**src/rtl/axis_arbiter_rr.sv**
```systemverilog
// Packet-granular round-robin arbiter merging NSLAVES AXI-Stream inputs onto one output.
// A granted slave owns the output until its last beat (or for one beat when HAS_LAST=0).
module axis_arbiter_rr #(
    parameter int NSLAVES    = 2,
    parameter int DATA_WIDTH = 64,
    parameter bit HAS_DEST   = 1'b0,
    parameter bit HAS_ID     = 1'b0,
    parameter bit HAS_LAST   = 1'b0,
    parameter int ID_WIDTH   = 1,
    parameter int DEST_WIDTH = 1
) (
    input  logic                             aclk,
    input  logic                             aresetn,
    input  logic [NSLAVES-1:0]               s_valid,
    output logic [NSLAVES-1:0]               s_ready,
    input  logic [NSLAVES*DATA_WIDTH-1:0]    s_data,
    input  logic [NSLAVES*DEST_WIDTH-1:0]    s_dest,
    input  logic [NSLAVES*ID_WIDTH-1:0]      s_id,
    input  logic [NSLAVES-1:0]               s_last,
    output logic                             m_valid,
    input  logic                             m_ready,
    output logic [DATA_WIDTH-1:0]            m_data,
    output logic [DEST_WIDTH-1:0]            m_dest,
    output logic [ID_WIDTH-1:0]              m_id,
    output logic                             m_last
);

    localparam int GW = (NSLAVES > 1) ? $clog2(NSLAVES) : 1;

    // Disabled sideband fields leave some inputs without a reader in some configurations.
    logic unused_inputs;
    assign unused_inputs = ^{aclk, aresetn, s_dest, s_id, s_last};

    generate
        if (NSLAVES == 1) begin : g_wire
            assign m_valid    = s_valid[0];
            assign s_ready[0] = m_ready;
            assign m_data     = s_data;
            assign m_dest     = HAS_DEST ? s_dest : '0;
            assign m_id       = HAS_ID ? s_id : '0;
            assign m_last     = HAS_LAST ? s_last[0] : 1'b0;
        end else begin : g_arb
            typedef enum logic {
                IDLE,
                TRANSACTION
            } state_t;

            state_t          state, state_next;
            logic [GW-1:0]   grant, grant_next;
            logic [GW-1:0]   ptr, ptr_next;
            logic            sel_last;
            logic            found;
            int              idx;

            always_ff @(posedge aclk or negedge aresetn) begin
                if (!aresetn) begin
                    state <= IDLE;
                    grant <= '0;
                    ptr   <= '0;
                end else begin
                    state <= state_next;
                    grant <= grant_next;
                    ptr   <= ptr_next;
                end
            end

            // Sideband fields follow grant in every state; only valid/ready are gated.
            assign m_data   = s_data[int'(grant)*DATA_WIDTH +: DATA_WIDTH];
            assign m_dest   = HAS_DEST ? s_dest[int'(grant)*DEST_WIDTH +: DEST_WIDTH] : '0;
            assign m_id     = HAS_ID ? s_id[int'(grant)*ID_WIDTH +: ID_WIDTH] : '0;
            assign sel_last = s_last[grant];
            assign m_last   = HAS_LAST ? sel_last : 1'b0;

            always_comb begin
                state_next = state;
                grant_next = grant;
                ptr_next   = ptr;
                m_valid    = 1'b0;
                s_ready    = '0;
                found      = 1'b0;
                idx        = 0;
                case (state)
                    IDLE: begin
                        if (|s_valid) begin
                            state_next = TRANSACTION;
                            // Search upward from ptr, wrapping modulo NSLAVES.
                            for (int k = 0; k < NSLAVES; k++) begin
                                idx = int'(ptr) + k;
                                if (idx >= NSLAVES) idx = idx - NSLAVES;
                                if (!found && s_valid[idx]) begin
                                    found      = 1'b1;
                                    grant_next = GW'(idx);
                                end
                            end
                        end
                    end
                    TRANSACTION: begin
                        m_valid        = s_valid[grant];
                        s_ready[grant] = m_ready;
                        if (m_valid && m_ready && (!HAS_LAST || sel_last)) begin
                            state_next = IDLE;
                            ptr_next   = (grant == GW'(NSLAVES - 1)) ? '0 : grant + 1'b1;
                        end
                    end
                    default: state_next = IDLE;
                endcase
            end
        end
    endgenerate

endmodule

```
**config.mk**
```make
export PLATFORM = asap7
export DESIGN_NAME = axis_arbiter_rr
export DESIGN_NICKNAME = d
export VERILOG_FILES = /design/src/rtl/axis_arbiter_rr.sv
export SDC_FILE = /design/constraint.sdc
export NUM_CORES = 1
export LEC_CHECK = 0
export BUFFER_PORTS_ARGS = -buffer_cell BUFx4_ASAP7_75t_R
export CORE_ASPECT_RATIO = 0.75
export CORE_UTILIZATION = 33
export CORNER = BC
export DETAILED_ROUTE_END_ITERATION = 8
export PLACE_DENSITY = 0.91
export SLEW_MARGIN = 10
export SYNTH_ARGS = -nofsm -noshare
export SYNTH_HDL_FRONTEND = slang
export SYNTH_SLANG_ARGS = --single-unit
```
**constraint.sdc**
```tcl
# times in ps, capacitances in fF
create_clock -name aclk -period 280 [get_ports aclk]
set_input_delay 0 -clock aclk [delete_from_list [all_inputs] [get_ports aclk]]
set_output_delay 0 -clock aclk [all_outputs]
set_load 0.5 [all_outputs]
```
==> results.md <==
- Status: finished, final reports clean
- Final WL: a little under 800 um
- Post-synthesis xor/xnor area fraction: 0%
- Final hold violation count: 0
- Hold Crit Class: input pin to register
- WP data arrival: roughly 200 ps
- Site row count: 21
- Sequential power share: 4.3%
- Fin area: 36.6 um2
- Power consumption: between 0.7 and 0.8 mW
- Register area: 1.14 um2
- Core area: roughly 45 um2
- DR vias: roughly 2400
- Clock Skews: 0.691 ps
- Die Y: 7.97 um
- Layout cell share with drive strength beyond 1: approximately three quarters
- Setup crit end kind: primary output
- Mapped Avg Cell Area: around 0.094 um2
- Final Slew Violations: 0
- PD cells: about 22000 mW/mm2
- Mapped Area: approximately 16 um2
- VDD IR max: around 9 mV
- Post-Route Utilization: 81.8%
- Setup CP Type: register to primary output
- Filler cells: ~270
- Number of primary I/O pins: roughly 210
- Longest Clk Path Bufs: 2
- CTS sink cnt: 3
- Compound-Gate Fraction of Synth Area: about two fifths
- WL M3: about 280 um
- Reg2reg end: g_arb.state
- Worst skew pair latency: ~25 ps
- Simple-Gate Fraction of Synth Area: 40.8%
- Worst slew pin tran: 100 ps
- Number of antenna diodes: 0
- Req. time, crit path: 280 ps
- Switching part of the total: between 30% and 40%
- Area post-placement: 35.9 um2
- Endpoints failing setup: 0
- Critical Path End: m_valid
- FF+latch count, synth: 3
- Slew headroom: about two thirds
- Static leakage: about 26 nW
- Post-synthesis adder-cell area fraction: 0%
- Cell count after synthesis: between 150 and 200
- R2R Setup Slk: between 100 and 150 ps
- Unrepaired setup endpoints after global routing: no
- Worst r2r path cells: 4
- Die W: 9.96 um
- Global route total overflow: 0
- First-pass GRT wire length: 1170 um
- Max-cap violations: 0
- Clock Power Share: under 10%
- Combinational fraction of design power: 92.3%
- Setup slack at placement: 107 ps
- # port buffers: between 150 and 200
- Clock root cell: BUFx2
- Reg-to-Reg Start: g_arb.grant
- CTS Buf Count: 3
- Fin cells: a little over 400
- CP Launch Point: g_arb.grant
- Setup slack after layout: between 80 and 90 ps
- Area Growth Syn to Fin: 133%
- Switch Pwr: 0.253 mW
- Starting Density: between 30% and 40%
- Drt via density: between 5 and 6
- Multi-input logic area: roughly 13 um2
- Minimum clock period: approximately 200 ps
- Overall Global Routing Usage: about an eighth
- Seq/Total Area, Yosys: around 7.3%
- CTS tree: done
- Count of different cell masters after synthesis: 19
- Largest family of logic cells by synthesized area: simple AND/OR/NAND/NOR gates
- Setup TNS: 0 ps
- Largest net degree at the start of global routing: 67
- 1st-pass router iterations: 3
- M4 wire len: ~160 um
- CTS HTree Levels: 1
- GPL Wtd Cong: about 0.55
- DRC: 0
- Crit path launch type: register
- Period utilization: a little over two thirds
- M2 wire length: approximately 250 um
- Vias in the first global route: 2389
- FMAX: about 5100 MHz
- Initial DRC Count: 51
- Number of gates resized after cts: 0
- Worst-path maximum fanout: 66
- Hold Slack: 4.46 ps
- ANT nets after route: 0
- Die footprint: between 70 and 80 um2
- Placed insts: 397
- Fin nets: between 500 and 600
- CTS clk-pin slew, worst paths: just under 7 ps
- DR WL/cell: about 1.9 um
- P_int: 0.545 mW
- DP HPWL: 694 um
- Yosys warning count: 1
## power groups by stage
| stage | Clock, mW | Combinational [mW] | Sequential [mW] |
|---|---|---|---|
| floorplan | 0 | 0.412 | 0.0355 |
| global placement | 0 | 0.734 | 0.0343 |
| detailed placement | 0 | 0.736 | 0.0345 |
| CTS | 0.0273 | 0.741 | 0.0343 |
| global route | 0.0289 | 0.768 | 0.0349 |
| finish | 0.0269 | 0.736 | 0.0345 |
## repair_timing
action,4_1_cts,5_1_grt
endpoints found under the setup margin,0,0
setup buffers,0,0
endpoints found under the hold margin,4,0
hold buffers,5,0
## flip-flops by register name, summed over array words and instances, names as in the netlist
signal and flops:
g_arb.grant 1, g_arb.ptr 1, g_arb.state 1
## cell usage after synthesis
master,n,area (um2)
AND2x2,65,5.69
AO21x1,64,5.60
BUFx2,10,0.729
BUFx6f,6,0.875
DFFASRHQNx1,3,1.14
NAND2x1,3,0.262
AND3x1,2,0.175
INVx1,2,0.0875
OA21x2,2,0.204
AND4x1,1,0.102
AO32x1,1,0.117
AOI211x1,1,0.175
AOI21x1,1,0.117
BUFx3,1,0.0875
INVx2,1,0.0583
NOR2x1,1,0.0875
OR3x1,1,0.0875
TIEHIx1,1,0.0437
TIELOx1,1,0.0437
## how the worst min path moves through the flow
| stage | from | to | cells after the start |
|---|---|---|---|
| final | m_ready | g_arb.state | 3 |
| after global routing | m_ready | g_arb.state | 3 |
| after CTS | m_ready | g_arb.state | 3 |
| after detailed placement | aresetn | g_arb.state | 1 |
| after global placement | aresetn | g_arb.state | 1 |
| after floorplan | aresetn | g_arb.grant | 0 |
## cell families (layout without fill, tap and decap cells)
group | after synthesis | count (layout)
compound gates | 69 | 69
buf+inv | 20 | 213
flops | 3 | 3
other cells | 2 | 6
simple gates | 73 | 73
## critical path, stage by stage, from the launching register on
cell	delay, ps
DFFASRHQNx1	44
BUFx3	49
AND2x2	33
AOI21x1	12
NOR2x1	9
BUFx4	20
## cell type report
class	instances	share of cell area, %
Timing Repair Buffer	206	57.2
Multi-Input combinational cell	142	34.5
Tap cell	42	3.35
Sequential cell	3	3.11
Clock buffer	4	0.797
Tie cell	6	0.717
Inverter	3	0.399
## cell usage in the layout (no fill, tap or decap), drive strengths merged
cell type	synthesis	final
INV	3	3
AOI211	1	1
TIELO	1	3
TIEHI	1	3
AND3	2	2
NOR2	1	1
DFFASRHQN	3	3
AND4	1	1
BUF	17	210
AOI21	1	1
OA21	2	2
AO32	1	1
OR3	1	1
AO21	64	64
AND2	65	65
NAND2	3	3
## metal layers
layer  global-route usage (%)  vias up
M1                          -      943
M2                       24.3     1087
M3                       21.1      250
M4                       8.15      104
M5                       5.74        2
M6                          0        0
M7                          0        -
(Power assumes the default switching activity.)
